[config.mk]
export PLATFORM = ihp-sg13g2
export DESIGN_NAME = axis_rr_arbiter
export DESIGN_NICKNAME = d
export VERILOG_FILES = /design/src/rtl/axis_rr_arbiter.sv
export SDC_FILE = /design/constraint.sdc
export NUM_CORES = 1
export LEC_CHECK = 0
export BUFFER_PORTS_ARGS = -buffer_cell sg13g2_buf_2
export CORE_ASPECT_RATIO = 1.2
export CORE_UTILIZATION = 53
export CTS_BUF_LIST = sg13g2_buf_2 sg13g2_buf_4 sg13g2_buf_8
export CTS_CLUSTER_DIAMETER = 60
export DETAILED_ROUTE_END_ITERATION = 7
export PLACE_DENSITY = 0.83
export RECOVER_POWER = 100
export SYNTH_ARGS = -nofsm -noshare
export SYNTH_HDL_FRONTEND = slang
export SYNTH_SLANG_ARGS = --single-unit
[constraint.sdc]
create_clock -name clk -period 1.4 [get_ports clk]
set_input_delay 0 -clock clk [delete_from_list [all_inputs] [get_ports clk]]
set_output_delay 0 -clock clk [all_outputs]
set_load 0.02 [all_outputs]
[src/rtl/axis_rr_arbiter.sv]
// ---------------------------------------------------------------------------
// axis_rr_arbiter
//
// Purpose:
//   Merges NUM_REQ AXI-Stream requesters onto one downstream AXI-Stream port
//   using round-robin arbitration. Accepted beats pass through a two-entry
//   output stage (main register plus one skid register). Because of the skid
//   register, upstream ready depends only on registered state and never on
//   downstream i_ready.
//
// Handshake (all ports): a beat moves across an interface on a rising clk
//   edge where valid and ready are both high. A source holds valid and its
//   payload stable until that edge. o_ready is one-hot or zero.
//
// Optional feature:
//   AXIS_RR_ARBITER_PKT_LOCK_EN - when defined, arbitration is per packet.
//   Once a requester's first non-last beat is accepted, that requester owns
//   the arbiter (IDLE/LOCKED FSM) until its i_last beat is accepted. When
//   undefined, arbitration is per beat and i_last is only forwarded.
//
// Parameters:
//   NUM_REQ     number of requesters (2..16)
//   DWIDTH      data width per requester
//
// Ports:
//   clk         clock, all state on rising edge
//   rst         asynchronous active-high reset
//   i_valid     per-requester valid (bit k = requester k)
//   i_data      requester k data at [k*DWIDTH +: DWIDTH]
//   i_last      per-requester end-of-packet marker
//   o_ready     per-requester ready (at most one bit high)
//   o_valid     downstream valid
//   o_data      downstream data
//   o_last      downstream end-of-packet
//   i_ready     downstream ready
//   o_grant_id  requester index of the beat on o_data
// ---------------------------------------------------------------------------
module axis_rr_arbiter #(
  parameter int NUM_REQ = 4,
  parameter int DWIDTH  = 8
) (
  input  logic                       clk,
  input  logic                       rst,
  input  logic [NUM_REQ-1:0]         i_valid,
  input  logic [NUM_REQ*DWIDTH-1:0]  i_data,
  input  logic [NUM_REQ-1:0]         i_last,
  output logic [NUM_REQ-1:0]         o_ready,
  output logic                       o_valid,
  output logic [DWIDTH-1:0]          o_data,
  output logic                       o_last,
  input  logic                       i_ready,
  output logic [$clog2(NUM_REQ)-1:0] o_grant_id
);

  localparam int IDW = $clog2(NUM_REQ);

  // Arbitration state: ptr is the most recently granted requester.
  logic [IDW-1:0]    r_ptr;

  // Output stage: main register drives the outputs, skid absorbs one beat.
  logic              r_main_valid;
  logic [DWIDTH-1:0] r_main_data;
  logic              r_main_last;
  logic [IDW-1:0]    r_main_id;
  logic              r_skid_valid;
  logic [DWIDTH-1:0] r_skid_data;
  logic              r_skid_last;
  logic [IDW-1:0]    r_skid_id;

  // Arbitration results.
  logic [IDW-1:0]    w_rr_sel;
  logic              w_rr_found;
  logic [IDW-1:0]    w_sel;
  logic              w_found;
  logic              w_accept;
  logic              w_ptr_upd;
  logic [DWIDTH-1:0] w_in_data;
  logic              w_in_last;
  logic              w_main_xfer;

  // -------------------------------------------------------------------------
  // Round-robin search: ptr+1, ptr+2, ... with ptr itself checked last.
  // -------------------------------------------------------------------------
  always_comb begin
    logic [IDW-1:0] v_idx;
    w_rr_sel   = '0;
    w_rr_found = 1'b0;
    v_idx      = '0;
    for (int i = 1; i <= NUM_REQ; i++) begin
      v_idx = IDW'((int'(r_ptr) + i) % NUM_REQ);
      if (!w_rr_found && i_valid[v_idx]) begin
        w_rr_found = 1'b1;
        w_rr_sel   = v_idx;
      end
    end
  end

`ifdef AXIS_RR_ARBITER_PKT_LOCK_EN
  // -------------------------------------------------------------------------
  // Packet lock FSM: the owner keeps the grant until its last beat goes in.
  // -------------------------------------------------------------------------
  typedef enum logic {
    ST_IDLE   = 1'b0,
    ST_LOCKED = 1'b1
  } state_t;

  state_t         r_state;
  state_t         w_state_next;
  logic [IDW-1:0] r_owner;
  logic [IDW-1:0] w_owner_next;

  // While locked, other requesters are ignored even if the owner is idle.
  assign w_sel     = (r_state == ST_LOCKED) ? r_owner : w_rr_sel;
  assign w_found   = (r_state == ST_LOCKED) ? i_valid[r_owner] : w_rr_found;
  // ptr moves only when a packet completes, so fairness is per packet.
  assign w_ptr_upd = w_accept & w_in_last;

  always_ff @(posedge clk or posedge rst) begin
    if (rst) begin
      r_state <= ST_IDLE;
      r_owner <= '0;
    end else begin
      r_state <= w_state_next;
      r_owner <= w_owner_next;
    end
  end

  always_comb begin
    w_state_next = r_state;
    w_owner_next = r_owner;
    case (r_state)
      ST_IDLE: begin
        if (w_accept && !w_in_last) begin
          w_state_next = ST_LOCKED;
          w_owner_next = w_sel;
        end
      end
      ST_LOCKED: begin
        if (w_accept && w_in_last) begin
          w_state_next = ST_IDLE;
        end
      end
      default: begin
        w_state_next = ST_IDLE;
      end
    endcase
  end
`else
  assign w_sel     = w_rr_sel;
  assign w_found   = w_rr_found;
  assign w_ptr_upd = w_accept;
`endif

  // -------------------------------------------------------------------------
  // Upstream ready: only the selected requester, only while the skid slot is
  // free. Held low during reset.
  // -------------------------------------------------------------------------
  always_comb begin
    o_ready = '0;
    if (!rst && !r_skid_valid && w_found) begin
      o_ready[w_sel] = 1'b1;
    end
  end

  assign w_accept = |(i_valid & o_ready);

  // Payload of the selected requester.
  always_comb begin
    w_in_data = '0;
    for (int k = 0; k < NUM_REQ; k++) begin
      if (IDW'(k) == w_sel) begin
        w_in_data = i_data[k*DWIDTH +: DWIDTH];
      end
    end
  end

  assign w_in_last   = i_last[w_sel];
  assign w_main_xfer = r_main_valid & i_ready;

  // -------------------------------------------------------------------------
  // Round-robin pointer. Reset to NUM_REQ-1 so requester 0 is searched first.
  // -------------------------------------------------------------------------
  always_ff @(posedge clk or posedge rst) begin
    if (rst) begin
      r_ptr <= IDW'(NUM_REQ - 1);
    end else if (w_ptr_upd) begin
      r_ptr <= w_sel;
    end
  end

  // -------------------------------------------------------------------------
  // Output stage. The skid can only be full while main is full, and an
  // accept cannot happen while the skid is full, so a draining skid never
  // competes with an incoming beat.
  // -------------------------------------------------------------------------
  always_ff @(posedge clk or posedge rst) begin
    if (rst) begin
      r_main_valid <= 1'b0;
      r_main_data  <= '0;
      r_main_last  <= 1'b0;
      r_main_id    <= '0;
      r_skid_valid <= 1'b0;
      r_skid_data  <= '0;
      r_skid_last  <= 1'b0;
      r_skid_id    <= '0;
    end else begin
      if (w_main_xfer) begin
        if (r_skid_valid) begin
          r_main_data  <= r_skid_data;
          r_main_last  <= r_skid_last;
          r_main_id    <= r_skid_id;
          r_skid_valid <= 1'b0;
        end else if (w_accept) begin
          r_main_data <= w_in_data;
          r_main_last <= w_in_last;
          r_main_id   <= w_sel;
        end else begin
          r_main_valid <= 1'b0;
        end
      end else if (!r_main_valid) begin
        if (w_accept) begin
          r_main_valid <= 1'b1;
          r_main_data  <= w_in_data;
          r_main_last  <= w_in_last;
          r_main_id    <= w_sel;
        end
      end else if (w_accept) begin
        // Main is holding a stalled beat; park the new one in the skid.
        r_skid_valid <= 1'b1;
        r_skid_data  <= w_in_data;
        r_skid_last  <= w_in_last;
        r_skid_id    <= w_sel;
      end
    end
  end

  assign o_valid    = r_main_valid;
  assign o_data     = r_main_data;
  assign o_last     = r_main_last;
  assign o_grant_id = r_main_id;

endmodule

[ihp-sg13g2_excerpts/config.mk]
# Excerpt of ihp-sg13g2/config.mk
# The design's config.mk overrides what is set with ?=.
export DONT_USE_CELLS += \
sg13g2_lgcp_1 \
sg13g2_sighold \
sg13g2_slgcp_1 \
sg13g2_dfrbp_2
export CORE_MARGIN ?= 17.5
export PLACE_DENSITY ?= 0.65
export MIN_ROUTING_LAYER    ?= Metal2
export MAX_ROUTING_LAYER    ?= Metal5
[ihp-sg13g2_excerpts/tech.lef]
# Excerpt of ihp-sg13g2/lef/sg13g2_tech.lef
LAYER Metal1
  TYPE ROUTING ;
  DIRECTION HORIZONTAL ;
  PITCH 0.42 ;
  WIDTH 0.16 ;
END Metal1
LAYER Metal2
  TYPE ROUTING ;
  DIRECTION VERTICAL ;
  PITCH 0.48 ;
  WIDTH 0.20 ;
END Metal2
LAYER Metal3
  TYPE ROUTING ;
  DIRECTION HORIZONTAL ;
  PITCH 0.42 ;
  WIDTH 0.20 ;
END Metal3
LAYER Metal4
  TYPE ROUTING ;
  DIRECTION VERTICAL ;
  PITCH 0.48 ;
  WIDTH 0.20 ;
END Metal4
LAYER Metal5
  TYPE ROUTING ;
  DIRECTION HORIZONTAL ;
  PITCH 0.42 ;
  WIDTH 0.20 ;
END Metal5
# Excerpt of ihp-sg13g2/lef/sg13g2_stdcell.lef
SITE CoreSite
  CLASS CORE ;
  SIZE 0.48 BY 3.78 ;
END CoreSite
[ihp-sg13g2_excerpts/setRC.tcl]
# Excerpt of ihp-sg13g2/setRC.tcl
# Resistance in kohm and capacitance in pF, per um of wire. Final timing uses extracted values instead.
set_layer_rc -layer Metal2 -resistance 2.53519E-03 -capacitance 1.69121E-04
set_layer_rc -layer Metal3 -resistance 1.54329E-03 -capacitance 1.82832E-04
set_layer_rc -layer Metal4 -resistance 6.31424E-04 -capacitance 1.66454E-04
set_layer_rc -layer Metal5 -resistance 6.84051E-04 -capacitance 8.57431E-05
set_wire_rc -signal -resistance 2.07259E-03 -capacitance 1.73072E-04
set_wire_rc -clock -resistance 2.48603E-03 -capacitance 1.44812E-04
[ihp-sg13g2_excerpts/cells.lib]
/* Parts of the Liberty data used for synthesis and timing (excerpt, values as in the source). It
   holds, for a selection of cell families, the type with the most total area after synthesis of run
   1. Some cells of the worst setup path after layout of run 1 are included. Delay tables are given
   for some arcs of that path, cut to the rows and columns near its slews and loads. Of an arc's
   conditions, only those that set its delay on the path are kept. The other tables are samples, cut
   to their first index points. Everything else is left out. */
/* ihp-sg13g2/lib/sg13g2_stdcell_typ_1p20V_25C.lib */
library (sg13g2_stdcell_typ_1p20V_25C) {
  delay_model : table_lookup;
  capacitive_load_unit (1,pf);
  leakage_power_unit : "1pW";
  time_unit : "1ns";
  voltage_unit : "1V";
  nom_temperature : 25;
  nom_voltage : 1.2;
  operating_conditions (sg13g2_stdcell_typ_1p20V_25C) {
    process : 1;
    temperature : 25;
    voltage : 1.2;
  }
  power_lut_template (POWER_7x7ds1) {
    variable_1 : input_transition_time;
    variable_2 : total_output_net_capacitance;
  }
  lu_table_template (TIMING_DELAY_7x7ds1) {
    variable_1 : input_net_transition;
    variable_2 : total_output_net_capacitance;
  }
  power_lut_template (passive_POWER_7x1ds1) {
    variable_1 : input_transition_time;
  }
  cell (sg13g2_a221oi_1) {
    area : 14.5152;
    pin (Y) {
      direction : "output";
      function : "!((A1*A2)+(B1*B2)+C1)";
      max_capacitance : 0.3;
      timing () {
        related_pin : "B2";
        timing_sense : negative_unate;
        timing_type : combinational;
        when : "(A1 * !A2 * B1 * !C1)";
        cell_rise (TIMING_DELAY_7x7ds1) {
          index_1 ("0.0186, 0.0966");
          index_2 ("0.001, 0.0234");
          values ( \
            "0.107336, 0.3069", \
            "0.136267, 0.33759" \
          );
        }
      }
    }
    pin (A1) {
      direction : "input";
      capacitance : 0.00296655;
    }
    pin (A2) {
      direction : "input";
      capacitance : 0.00300247;
    }
    pin (B1) {
      direction : "input";
      capacitance : 0.00292453;
    }
    pin (B2) {
      direction : "input";
      capacitance : 0.00302059;
    }
    pin (C1) {
      direction : "input";
      capacitance : 0.0028559;
    }
  }
  cell (sg13g2_and2_2) {
    area : 10.8864;
    pin (X) {
      direction : "output";
      function : "(A*B)";
      max_capacitance : 0.6;
      timing () {
        related_pin : "B";
        timing_sense : positive_unate;
        timing_type : combinational;
        cell_fall (TIMING_DELAY_7x7ds1) {
          index_1 ("0.0186, 0.0966");
          index_2 ("0.001, 0.0468, 0.078");
          values ( \
            "0.074497, 0.139171, 0.174708", \
            "0.114146, 0.179688, 0.215261" \
          );
        }
      }
    }
    pin (A) {
      direction : "input";
      capacitance : 0.00253864;
    }
    pin (B) {
      direction : "input";
      capacitance : 0.00255322;
    }
  }
  cell (sg13g2_buf_4) {
    area : 14.5152;
    pin (X) {
      direction : "output";
      function : "A";
      max_capacitance : 1.2;
      timing () {
        related_pin : "A";
        timing_sense : positive_unate;
        timing_type : combinational;
        cell_rise (TIMING_DELAY_7x7ds1) {
          index_1 ("0.0186, 0.0966");
          index_2 ("0.001, 0.0936");
          values ( \
            "0.0708627, 0.146472", \
            "0.112562, 0.189354" \
          );
        }
      }
    }
    pin (A) {
      direction : "input";
      capacitance : 0.00370215;
    }
  }
  cell (sg13g2_dfrbpq_1) {
    area : 48.9888;
    cell_leakage_power : 510.516;
    pin (Q) {
      direction : "output";
      function : "IQ";
      max_capacitance : 0.3;
      timing () {
        related_pin : "CLK";
        timing_sense : non_unate;
        timing_type : rising_edge;
        cell_fall (TIMING_DELAY_7x7ds1) {
          index_1 ("0.0186, 0.0966");
          index_2 ("0.001, 0.0234, 0.039");
          values ( \
            "0.154285, 0.209118, 0.243731", \
            "0.191894, 0.246853, 0.281603" \
          );
        }
      }
    }
    pin (CLK) {
      direction : "input";
      capacitance : 0.00276968;
      internal_power () {
        rise_power (passive_POWER_7x1ds1) {
          index_1 ("0.0186, 0.0966, 0.174");
          values ( \
            "0.0110468, 0.0106605, 0.0106869" \
          );
        }
      }
    }
    pin (D) {
      direction : "input";
      capacitance : 0.00141962;
    }
    pin (RESET_B) {
      direction : "input";
      capacitance : 0.00508666;
    }
    ff (IQ,IQN) {
      clear : "RESET_B'";
      clocked_on : "CLK";
      next_state : "D";
    }
  }
  cell (sg13g2_mux2_2) {
    area : 19.9584;
    cell_leakage_power : 309.292;
    pin (X) {
      direction : "output";
      function : "(!S*A0)+(S*A1)";
      max_capacitance : 0.6;
      timing () {
        related_pin : "S";
        timing_sense : negative_unate;
        timing_type : combinational;
        when : "(A0 * !A1)";
        cell_fall (TIMING_DELAY_7x7ds1) {
          index_1 ("0.0186, 0.0966");
          index_2 ("0.001, 0.0468, 0.078");
          values ( \
            "0.15996, 0.238554, 0.27659", \
            "0.193317, 0.272163, 0.310003" \
          );
        }
      }
    }
    pin (A0) {
      direction : "input";
      capacitance : 0.00277208;
    }
    pin (A1) {
      direction : "input";
      capacitance : 0.00287527;
    }
    pin (S) {
      direction : "input";
      capacitance : 0.00504218;
    }
  }
  cell (sg13g2_nand2b_1) {
    area : 9.072;
    pin (Y) {
      direction : "output";
      function : "!(!A_N*B)";
      max_capacitance : 0.3;
      timing () {
        related_pin : "A_N";
        timing_sense : positive_unate;
        timing_type : combinational;
        cell_fall (TIMING_DELAY_7x7ds1) {
          index_1 ("0.0186, 0.0966");
          index_2 ("0.001, 0.0234");
          values ( \
            "0.0626503, 0.158686", \
            "0.0948581, 0.191487" \
          );
        }
      }
    }
    pin (A_N) {
      direction : "input";
      capacitance : 0.00224218;
    }
    pin (B) {
      direction : "input";
      capacitance : 0.00302537;
    }
  }
  cell (sg13g2_nor2_1) {
    area : 7.2576;
    cell_leakage_power : 82.9235;
    pin (Y) {
      direction : "output";
      function : "!(A+B)";
      max_capacitance : 0.3;
      internal_power () {
        related_pin : "B";
        rise_power (POWER_7x7ds1) {
          index_1 ("0.0186, 0.0966, 0.174");
          index_2 ("0.001, 0.0234");
          values ( \
            "0.00214703, 0.00254861", \
            "0.00206685, 0.00230515", \
            "0.00221496, 0.00228389" \
          );
        }
      }
    }
    pin (A) {
      direction : "input";
      capacitance : 0.00304068;
    }
    pin (B) {
      direction : "input";
      capacitance : 0.00291906;
    }
  }
}
**Word level (Yosys, flattened, before mapping)**

Cells that the tools add are included.

- Flip-flop bits (word level): 26
- Logic and storage cells: 91

- Add/subtract/negate cells: 4
- Muxes and demuxes: 45
- Bitwise gates (word level): 3
- Magnitude comparators: 6
- Reductions and logical operators: 18
- Equality and inequality tests: 6

Operator list:

| kind | count |
|---|---|
| two-way mux 8 bit | 8 |
| two-way mux 1 bit | 22 |
| two-way mux 2 bit | 8 |
| < comparator 2 x 3 -> 1 bit, second input constant | 5 |
| binary-select mux 1 bit (select 2 bit) | 5 |
| logical AND 1 bit | 6 |
| zero test 1 bit | 5 |
| adder 2 x 1 -> 2 bit, second input constant | 2 |
| adder 2 bit, second input constant | 2 |
| bitwise AND 4 bit | 1 |
| == test 2 bit, first input constant | 2 |
| two-way mux 4 bit | 1 |
| != test 2 bit, second input constant | 2 |
| AND reduction 2 bit | 2 |
| nonzero test 2 bit | 2 |
| OR reduction 4 bit | 1 |
| AND reduction 3 bit | 1 |
| demux 1 bit (select 2 bit) | 1 |
| == test 1 x 2 -> 1 bit, first input constant | 1 |
| greater-or-equal comparator 2 x 1 -> 1 bit, second input constant | 1 |
| zero test 2 bit | 1 |
| != test 2 x 1 -> 1 bit, second input constant | 1 |
| bitwise AND 1 bit | 1 |
| inverter 1 bit | 1 |

**Longest topological paths before layout**

Gate-level depths: netlist of run 1.

- Depth in word-level cells: 23
- Gate-level depth with buffers: 8
- Mapped depth without buffers: 6

**Least setup slack after synthesis of run 1**

Ideal clock, no wire load.

- Kind: flip-flop to flip-flop
- From: register r_ptr[0]
- To: register r_skid_data[4]
- Setup time: 120 ps
- Setup slack: 267 ps
- Stages on the path, launching flop included: 9
- Path buffers: 2
- Required time: 1280 ps
- Period minus slack after synthesis: 1133 ps
- Arrival: 1013 ps
- Path through: dfrbpq_1 -> and2_2 -> nand2b_1 -> a221oi_1 -> buf_4 -> buf_16 -> mux2_2 -> a22oi_1 -> nand2_1

- Word-level cells in the longest chain between the ends: 21
- Elaborated cells on any way between the ends: 44
- Classes of those cells: 4 x add/sub; 2 x order compare; 3 x eq/ne; 23 x mux; 1 x bitwise; 11 x reduce/logical

Ends and longest elaborated chain:

| item | RTL line | text |
|---|---|---|
| start, declared | 58 | `logic [IDW-1:0] r_ptr;` |
| start signal, assigned | 185 | `r_ptr <= IDW'(NUM_REQ - 1);` |
| start signal, assigned | 187 | `r_ptr <= w_sel;` |
| adder 2 x 1 -> 2 bit | 90 | `v_idx = IDW'((int'(r_ptr) + i) % NUM_REQ);` |
| binary-select mux 1 bit (select 2 bit) | 91 | `if (!w_rr_found && i_valid[v_idx]) begin` |
| two-way mux 1 bit (not written as such) | 91 |  |
| two-way mux 1 bit | 91 |  |
| zero test 1 bit | 91 |  |
| logical AND 1 bit | 91 |  |
| two-way mux 1 bit | 91 |  |
| zero test 1 bit | 91 |  |
| [5 not listed] | -- |  |
| < comparator 2 x 3 -> 1 bit (not written as such) or greater-or-equal comparator 2 x 1 -> 1 bit (tied branches) | 161 | `o_ready[w_sel] = 1'b1;` |
| logical AND 1 bit (not written as such) | 161 |  |
| two-way mux 1 bit (not written as such) | 161 |  |
| demux 1 bit (select 2 bit) | 161 |  |
| two-way mux 4 bit | 160 | `if (!rst && !r_skid_valid && w_found) begin` |
| bitwise AND 4 bit | 165 | `assign w_accept = \|(i_valid & o_ready);` |
| OR reduction 4 bit | 165 |  |
| AND reduction 3 bit (no line) | -- |  |
| end signal, assigned | 230 | `r_skid_data <= w_in_data;` |
| end, declared | 66 | `logic [DWIDTH-1:0] r_skid_data;` |

Parallel ways exist; a longest one is shown, timed or not. The select of a mux whose other input is x is not followed.
A chain may end at the register's enable or synchronous reset.

**Final worst setup path of run 1**

- From: register r_ptr[0]
- To: register r_skid_data[0]

The elaborated chain is that of the path after synthesis.

**The excerpt's cells in the synthesized netlist of run 1**

Instances and area:

| cell type | count | area of all instances (µm²) |
|---|---|---|
| dfrbpq_1 | 26 | 1273.7 |
| nor2_1 | 38 | 275.8 |
| mux2_2 | 13 | 259.5 |
| buf_4 | 4 | 58.1 |
| nand2b_1 | 6 | 54.4 |
| a221oi_1 | 2 | 29.0 |
| and2_2 | 1 | 10.9 |
| types not in the excerpt (20) | 85 | 1006.6 |
| all cells | 175 | 2968.0 |

**Slew, load and delay along the final worst setup path of run 1**

With extracted wires. A load is pins plus wire; the timer also models wire resistance, so a delay can differ from the table's value at that load.

- Kind: flip-flop to flip-flop
- Clock arrival at the launching flip-flop: 0.1958 ns

Arc by arc:

| cell type | arc | edge in and out | input wire delay (ns) | slew at the input (ns) | fanout | output load (pF) | arc delay (ns) | arrival at the output (ns) |
|---|---|---|---|---|---|---|---|---|
| dfrbpq_1 | CLK to Q | rise to fall | 0.0000 | 0.0477 | 3 | 0.0116 | 0.1944 | 0.3902 |
| and2_2 | B to X | fall to fall | 0.0001 | 0.0441 | 3 | 0.0098 | 0.1000 | 0.4902 |
| nand2b_1 | A_N to Y | fall to fall | 0.0000 | 0.0307 | 1 | 0.0050 | 0.0847 | 0.5749 |
| a221oi_1 | B2 to Y | fall to rise | 0.0000 | 0.0432 | 1 | 0.0037 | 0.1403 | 0.7153 |
| buf_2 | A to X | rise to rise | 0.0000 | 0.1150 | 4 | 0.0216 | 0.1313 | 0.8467 |
| buf_1 | A to X | rise to rise | 0.0004 | 0.0564 | 1 | 0.0062 | 0.0812 | 0.9283 |
| buf_4 | A to X | rise to rise | 0.0001 | 0.0356 | 8 | 0.0565 | 0.1247 | 1.0530 |
| mux2_2 | S to X | rise to fall | 0.0015 | 0.0709 | 2 | 0.0108 | 0.1992 | 1.2538 |
| a22oi_1 | A2 to Y | fall to rise | 0.0001 | 0.0469 | 1 | 0.0042 | 0.0909 | 1.3448 |
| nand2_1 | B to Y | rise to fall | 0.0000 | 0.0779 | 1 | 0.0029 | 0.0623 | 1.4071 |

- Arrival: 1.4071 ns
- Required time: 1.4831 ns
- Setup slack: 0.0759 ns

==> qor.log, run 1 <==
qor: worst_setup_path.cp_data_required_time 1.48 ns
qor: cells_and_area.final_core_utilization 67.04%
qor: floorplanning.fp.dieArea 12090 µm²
qor: floorplanning.die_h 117.0 µm
qor: routing.wl_metal2 3469 µm
qor: routing.wl 6020 µm
qor: synth.synth.ff_latch_count 26
qor: clock_network.cts_tree built
qor: clock_network.clk_path_buf_depth 2
qor: worst_setup_path.worst_r2r_path_depth 9
qor: power.power.density_cell_area 864.6 nW/µm²
qor: routing.drt_first_iter_violations 119
qor: global_route.overflow 0
qor: floorplanning.core_region_area 5372 µm²
qor: clock_network.cts.clk_slew.worst_paths 0.05 ns
qor: hold_path.whs_path_depth 4
qor: place.post-place-ws 0.03235 ns
qor: floorplanning.num_io_pins 59
qor: power.vdd.ir_drop.worst 0.006264 V
qor: sta.relSlewSlack 87.40%
qor: global_route.antenna_found_initial 0
qor: routing.antenna_left 0
qor: hold_path.worstHoldEndpoint r_skid_data[6]
qor: sta.worst_slack 0.07592 ns
qor: sta.worst_clock_skew 0.001780 ns
qor: synth.mappedNetlistArea 2968 µm²
qor: place.place_inst 243
qor: hold_path.worst_hold_startpoint i_data[22]
qor: cells_and_area.nets 297
qor: worst_setup_path.cpPeakStageDelay 0.20 ns
qor: routing.post-route-drc-count 0
qor: worst_setup_path.regToRegEndpoint r_skid_data[0]
qor: synth.post-synth-top-area-fraction 42.92%
qor: run.maxCapViolations 0
qor: outcome.outcome finished, final reports clean
qor: floorplanning.x_dimension_of_the_die 103.3 µm
qor: synth.largest_area_contributor_in_the_netlist sg13g2_dfrbpq_1
qor: power.p_leak 129.7 nW
qor: cells_and_area.fin_cells 254
qor: clock_network.clockRootBuffer sg13g2_buf_4
qor: worst_setup_path.setup.worst_path.class register to register
qor: routing.drt-wirelength-per-cell 23.70 µm
qor: synth.syn_inst 175
qor: clock_network.numCtsBuffers 5
qor: floorplanning.placementRows 21
qor: synth.synth_ff_type sg13g2_dfrbpq_1
qor: routing.metal3_wirelength 2459 µm
qor: synth.synth_warnings 1
qor: cells_and_area.areaGrowthSynthToFinish 21.33%
qor: place.buffer_ports.inserted 58
qor: worst_setup_path.worst-endpoint-arrival 1.41 ns
qor: worst_setup_path.crit_chain and2_2 > nand2b_1 > a221oi_1 > buf_2 > buf_1 > buf_4 > mux2_2 > a22oi_1 > nand2_1
qor: clock_network.worst_skew_pair.late_latency 0.20 ns
qor: worst_setup_path.r2r_start r_ptr[0]
qor: floorplanning.initial_util 55.25%
qor: sta.setup_violations 0
qor: worst_setup_path.slowest_stage sg13g2_mux2_2
qor: worst_setup_path.worstPathMaxFanout 8
qor: sta.fin_setup_tns 0 ns
qor: synth.synth_fp_nets 218
qor: worst_setup_path.startpoint_type register
qor: synth.synthDistinctLibCells 27
qor: routing.via_per_inst 5.807
qor: synth.synth_top_cells_by_area sg13g2_dfrbpq_1 43%, sg13g2_nor2_1 9.3%, sg13g2_mux2_2 8.7%
qor: sta.report.final.slew_viol_count 0
qor: global_route.grt_max_degree 9
qor: floorplanning.nWellTaps 0
qor: routing.uppermost_layer_routed Metal4
qor: routing.dr.pass1.iters 4
qor: synth.avgSynthCellArea 16.96 µm²
qor: place.place_congestion 0.5386
qor: sta.fmaxAchievable 755.2 MHz
qor: routing.detailroute.wirelength.metal4 91 µm
qor: global_route.number_of_global_route_vias_before_repair 1492
qor: global_route.grt_first_pass_wirelength 9432 µm
qor: worst_setup_path.r2r_slack 0.08 ns
qor: clock_network.htree_levels 2
qor: clock_network.numClockSinks 26
qor: cells_and_area.antennaDiodeCount 0
qor: sta.min_period_over_period 94.58%
qor: sta.worst_slew_pin_slew 0.3158 ns
qor: hold_path.holdCritPathClass input pin to register
qor: sta.fanout_violations 0
qor: worst_setup_path.worstSetupEndpointType register
qor: routing.detailroute.via_count 1475
qor: synth.netlist_top_cells_count 38 x sg13g2_nor2_1, 26 x sg13g2_dfrbpq_1, 21 x sg13g2_nand2_1
qor: sta.finalHoldViolCount 0
qor: synth.synthMostInstantiatedCell sg13g2_nor2_1
qor: cells_and_area.post_route_cells_drive_above_1_share 36.22%
qor: synth.seq_area_frac_synth 42.92%
qor: sta.period_needed 1.324 ns
qor: global_route.groute.usage.overall 7.055%
qor: place.detailed_place_hpwl 4867 µm
-- what timing repair did --
action / 4_1_cts / 5_1_grt
hold buffers: 1 / 0
setup endpoints to repair: 1 / 1
pin swaps: 1 / 0
gates resized for setup: 0 / 1
hold endpoints to repair: 1 / 0
setup buffers: 1 / 2
-- registers in the layout, summed over array words and instances, names as in the netlist --
name          flops
o_data            8
r_skid_data       8
o_grant_id        2
r_ptr             2
r_skid_id         2
o_last            1
o_valid           1
r_skid_last       1
r_skid_valid      1
-- worst max-delay path by stage --
stage          slack [ns]        endpoint  cells past startpoint     start
2_1_floorplan        0.27  r_skid_data[4]                      8  r_ptr[0]
3_3_place_gp         0.09  r_skid_data[4]                      7  r_ptr[0]
3_5_place_dp         0.03  r_skid_data[5]                      7  r_ptr[0]
4_1_cts              0.11      o_ready[2]                      8  r_ptr[0]
5_1_grt            -0.008  r_skid_data[0]                      9  r_ptr[0]
6_report             0.08  r_skid_data[0]                      9  r_ptr[0]
-- per-stage QoR --
stage | hold slack [ns] | cell area, µm² | power [mW]
global placement | 0.1638 | 3495 | 2.807
CTS | 0.08838 | 3603 | 3.143
finish | 0.09997 | 3602 | 3.114
floorplan | 0.07617 | 2968 | 2.545
detailed placement | 0.1656 | 3495 | 2.840
global route | 0.1038 | 3602 | 3.302
-- placed cells by master, fill, tap and decap left out, drive strengths merged --
cell type and instances:
nand2 22, or2 1, and2 1, nor3 3, a21o 1, dfrbpq 26, a22oi 10, nand3 4
nor4 10, a221oi 2, buf 84, a21oi 7, or3 1, inv 5, nor2 46, o21ai 4
nand2b 6, nor2b 1, mux2 19, dlygate4sd3 1
-- worst max-delay path, delay by kind of cell, from the launching register on --
kind,cells,cell delay (ns)
compound gates,2,0.23
buf+inv,3,0.33
flops,1,0.19
mux,1,0.20
simple gates,3,0.24
-- cell type report --
type / instances / area (µm²)
sequential: 26 / 1274
clock buffer: 5 / 72.58
clock inverter: 2 / 10.89
fill: 295 / 1771
multi-input combinational: 138 / 1528
inverter: 3 / 16.33
timing repair buffer: 80 / 700.4
-- cell families after synthesis --
logic type,count (synthesis),synth area share [%]
and+or+nand+nor,95,30.38
buffers and inverters,11,5.869
muxes,19,12.41
AOI/OAI and AO/OA,24,8.424
DFF,26,42.92
-- metal layers --
layer	vias up	global-route usage [%]
Metal5	-	0
Metal4	0	0
Metal1	784	-
Metal2	671	19.40
Metal3	20	10.04
-- power by group --
part	internal (mW)	total (mW)	switching, mW
registers	1.49	1.61	0.127
clock network	0.136	0.297	0.161
logic	0.565	1.20	0.638
No activity file was read; power rests on OpenSTA's default activity.
==> run 2, diff against run 1 <==
- REMOVE_ABC_BUFFERS: not set -> 1
==> qor.log, run 2 (synthesis gave the netlist of run 1 again) <==
qor: outcome.outcome finished, final reports clean
qor: power.p_sw 906.2 µW
qor: place.post-place-ws 0.09184 ns
qor: global_route.number_of_global_route_vias_before_repair 1609
qor: sta.setup_violations 0
qor: worst_setup_path.cp_data_required_time 1.40 ns
qor: cells_and_area.antennaDiodeCount 0
qor: sta.setup_repair_after_global_routing_missed_its_margin no
qor: cells_and_area.post_route_cells_drive_above_1_share 33.46%
qor: worst_setup_path.worst_r2r_path_depth 9
qor: power.report.power.total 3.096 mW
qor: worst_setup_path.worst-endpoint-arrival 1.30 ns
qor: cells_and_area.layout.area.seq 1274 µm²
qor: routing.via_per_inst 5.870
qor: floorplanning.core_region_area 5372 µm²
qor: sta.relSlewSlack 88.21%
qor: power.swShare 29.27%
qor: routing.post-route-drc-count 0
qor: sta.period_needed 1.299 ns
qor: clock_network.clk_path_buf_depth 2
qor: routing.drt-wirelength-per-cell 24.46 µm
qor: sta.min_period_over_period 92.79%
qor: place.buffer_ports.inserted 58
qor: hold_path.whs_path_depth 4
qor: global_route.grt_first_pass_wirelength 10040 µm
qor: floorplanning.x_dimension_of_the_die 103.3 µm
qor: cells_and_area.nets 297
qor: clock_network.cts.clk_slew.worst_paths 0.05 ns
qor: power.power_frac_seq 52.2%
qor: routing.antenna_left 0
qor: power.vdd.ir_drop.worst 0.009785 V
qor: power.clkPwrFrac 9.3%
qor: routing.wl 6212 µm
qor: place.detailed_place_hpwl 4992 µm
qor: worst_setup_path.cpPeakStageDelay 0.19 ns
qor: sta.worst_clock_skew 0.003394 ns
qor: worst_setup_path.crit_chain and2_2 > nand2b_1 > a221oi_1 > buf_2 > buf_4 > buf_2 > inv_2 > nor3_2 > buf_2
qor: sta.worst_slack 0.1009 ns
qor: power.p_leak 130.8 nW
qor: clock_network.numCtsBuffers 5
qor: global_route.groute.usage.overall 7.417%
qor: sta.finalHoldViolCount 0
qor: place.place_congestion 0.5318
qor: sta.fmaxAchievable 769.8 MHz
qor: clock_network.numClockSinks 26
qor: worst_setup_path.critical-path-top-cell-by-count sg13g2_buf_2
qor: floorplanning.initial_util 55.25%
qor: floorplanning.placementRows 21
qor: global_route.grt_max_degree 9
qor: worst_setup_path.worstPathMaxFanout 8
qor: global_route.antenna_found_initial 0
qor: clock_network.worst_skew_pair.late_latency 0.19 ns
qor: routing.drt_first_iter_violations 65
qor: sta.report.final.slew_viol_count 0
qor: clock_network.clockRootBuffer sg13g2_buf_4
qor: routing.detailroute.via_count 1491
qor: power.combPwrFrac 38.5%
qor: routing.dr.pass1.iters 4
qor: sta.worst_slew_pin_slew 0.2957 ns
qor: clock_network.cts_tree built
qor: worst_setup_path.slowest_stage sg13g2_dfrbpq_1
qor: cells_and_area.layout_commonest_cell sg13g2_buf_2
qor: cells_and_area.fill_cells 296
qor: hold_path.holdCritPathClass input pin to register
qor: power.power.density_cell_area 868.5 nW/µm²
qor: global_route.overflow 0
qor: power.p_int 2.190 mW
qor: worst_setup_path.startpoint_type register
qor: floorplanning.num_io_pins 59
qor: run.maxCapViolations 0
qor: floorplanning.die_h 117.0 µm
qor: cells_and_area.areaGrowthSynthToFinish 20.11%
qor: cells_and_area.multi_input_area 1470 µm²
qor: sta.fanout_violations 0
qor: worst_setup_path.worstSetupEndpointType output pin
qor: worst_setup_path.setup.worst_path.class register to output pin
qor: clock_network.htree_levels 2
qor: floorplanning.fp.dieArea 12090 µm²
qor: cells_and_area.most-common-layout-cells 46 x sg13g2_buf_2, 38 x sg13g2_nor2_1, 29 x sg13g2_buf_1
qor: floorplanning.nWellTaps 0
run 2: power by group through the flow:
| stage | Sequential [mW] | Combinational, mW | Clock [mW] |
|---|---|---|---|
| CTS | 1.62 | 1.23 | 0.293 |
| global route | 1.64 | 1.32 | 0.322 |
| floorplan | 1.70 | 0.749 | 0 |
| detailed placement | 1.63 | 1.20 | 0 |
| finish | 1.61 | 1.19 | 0.289 |
| global placement | 1.62 | 1.18 | 0 |
run 2: what timing repair did:
item	CTS	global route
gates resized for setup	0	9
setup endpoints to repair	2	14
hold buffers	1	0
hold endpoints to repair	1	0
setup buffers	2	0
run 2: final cells by class:
class / count / area share, %
timing repair buffer: 80 / 20.20
multi-input combinational: 138 / 41.22
sequential: 26 / 35.73
clock buffer: 5 / 2.036
inverter: 3 / 0.5089
clock inverter: 2 / 0.3053
run 2: path summary, 6_finish.rpt:
check / from / endpoint / slack (ns)
worst min register to register: r_skid_data[1] / r_skid_data[1] / 0.29
worst max-delay path: r_ptr[0] / o_ready[2] / 0.10
max in group asynchronous: rst / o_grant_id[1] / 0.95
worst min-delay path: i_data[22] / r_skid_data[6] / 0.11
worst max register to register: r_ptr[0] / r_skid_data[0] / 0.11
min in group asynchronous: rst / r_skid_data[5] / 0.20
run 2: worst max-delay path, delay by kind of cell (launching register included):
kind / cells / cell delay (ns)
compound gates: 1 / 0.13
flops: 1 / 0.19
simple gates: 3 / 0.27
buf+inv: 5 / 0.50
run 2: layer usage:
layer | vias to the layer above | global-route usage (%) | wire length (µm)
Metal1 | 786 | - | -
Metal2 | 671 | 19.20 | 3289
Metal3 | 34 | 11.44 | 2737
Metal4 | 0 | 0 | 185
Metal5 | - | 0 | 0
run 2: through the flow:
step | util, % | instance area, µm² | hold WS, ns | TNS, ns | std cells
6_report | 66.36 | 3565 | 0.1065 | 0 | 254
4_1_cts | 67.24 | 3612 | 0.1011 | 0 | 254
5_1_grt | 66.36 | 3565 | 0.1102 | 0 | 254
3_5_place_dp | 65.11 | 3498 | 0.1649 | 0 | 244
2_1_floorplan | - | 2811 | 0.07617 | -13.92 | 167
3_3_place_gp | 65.11 | 3498 | 0.1616 | 0 | 244
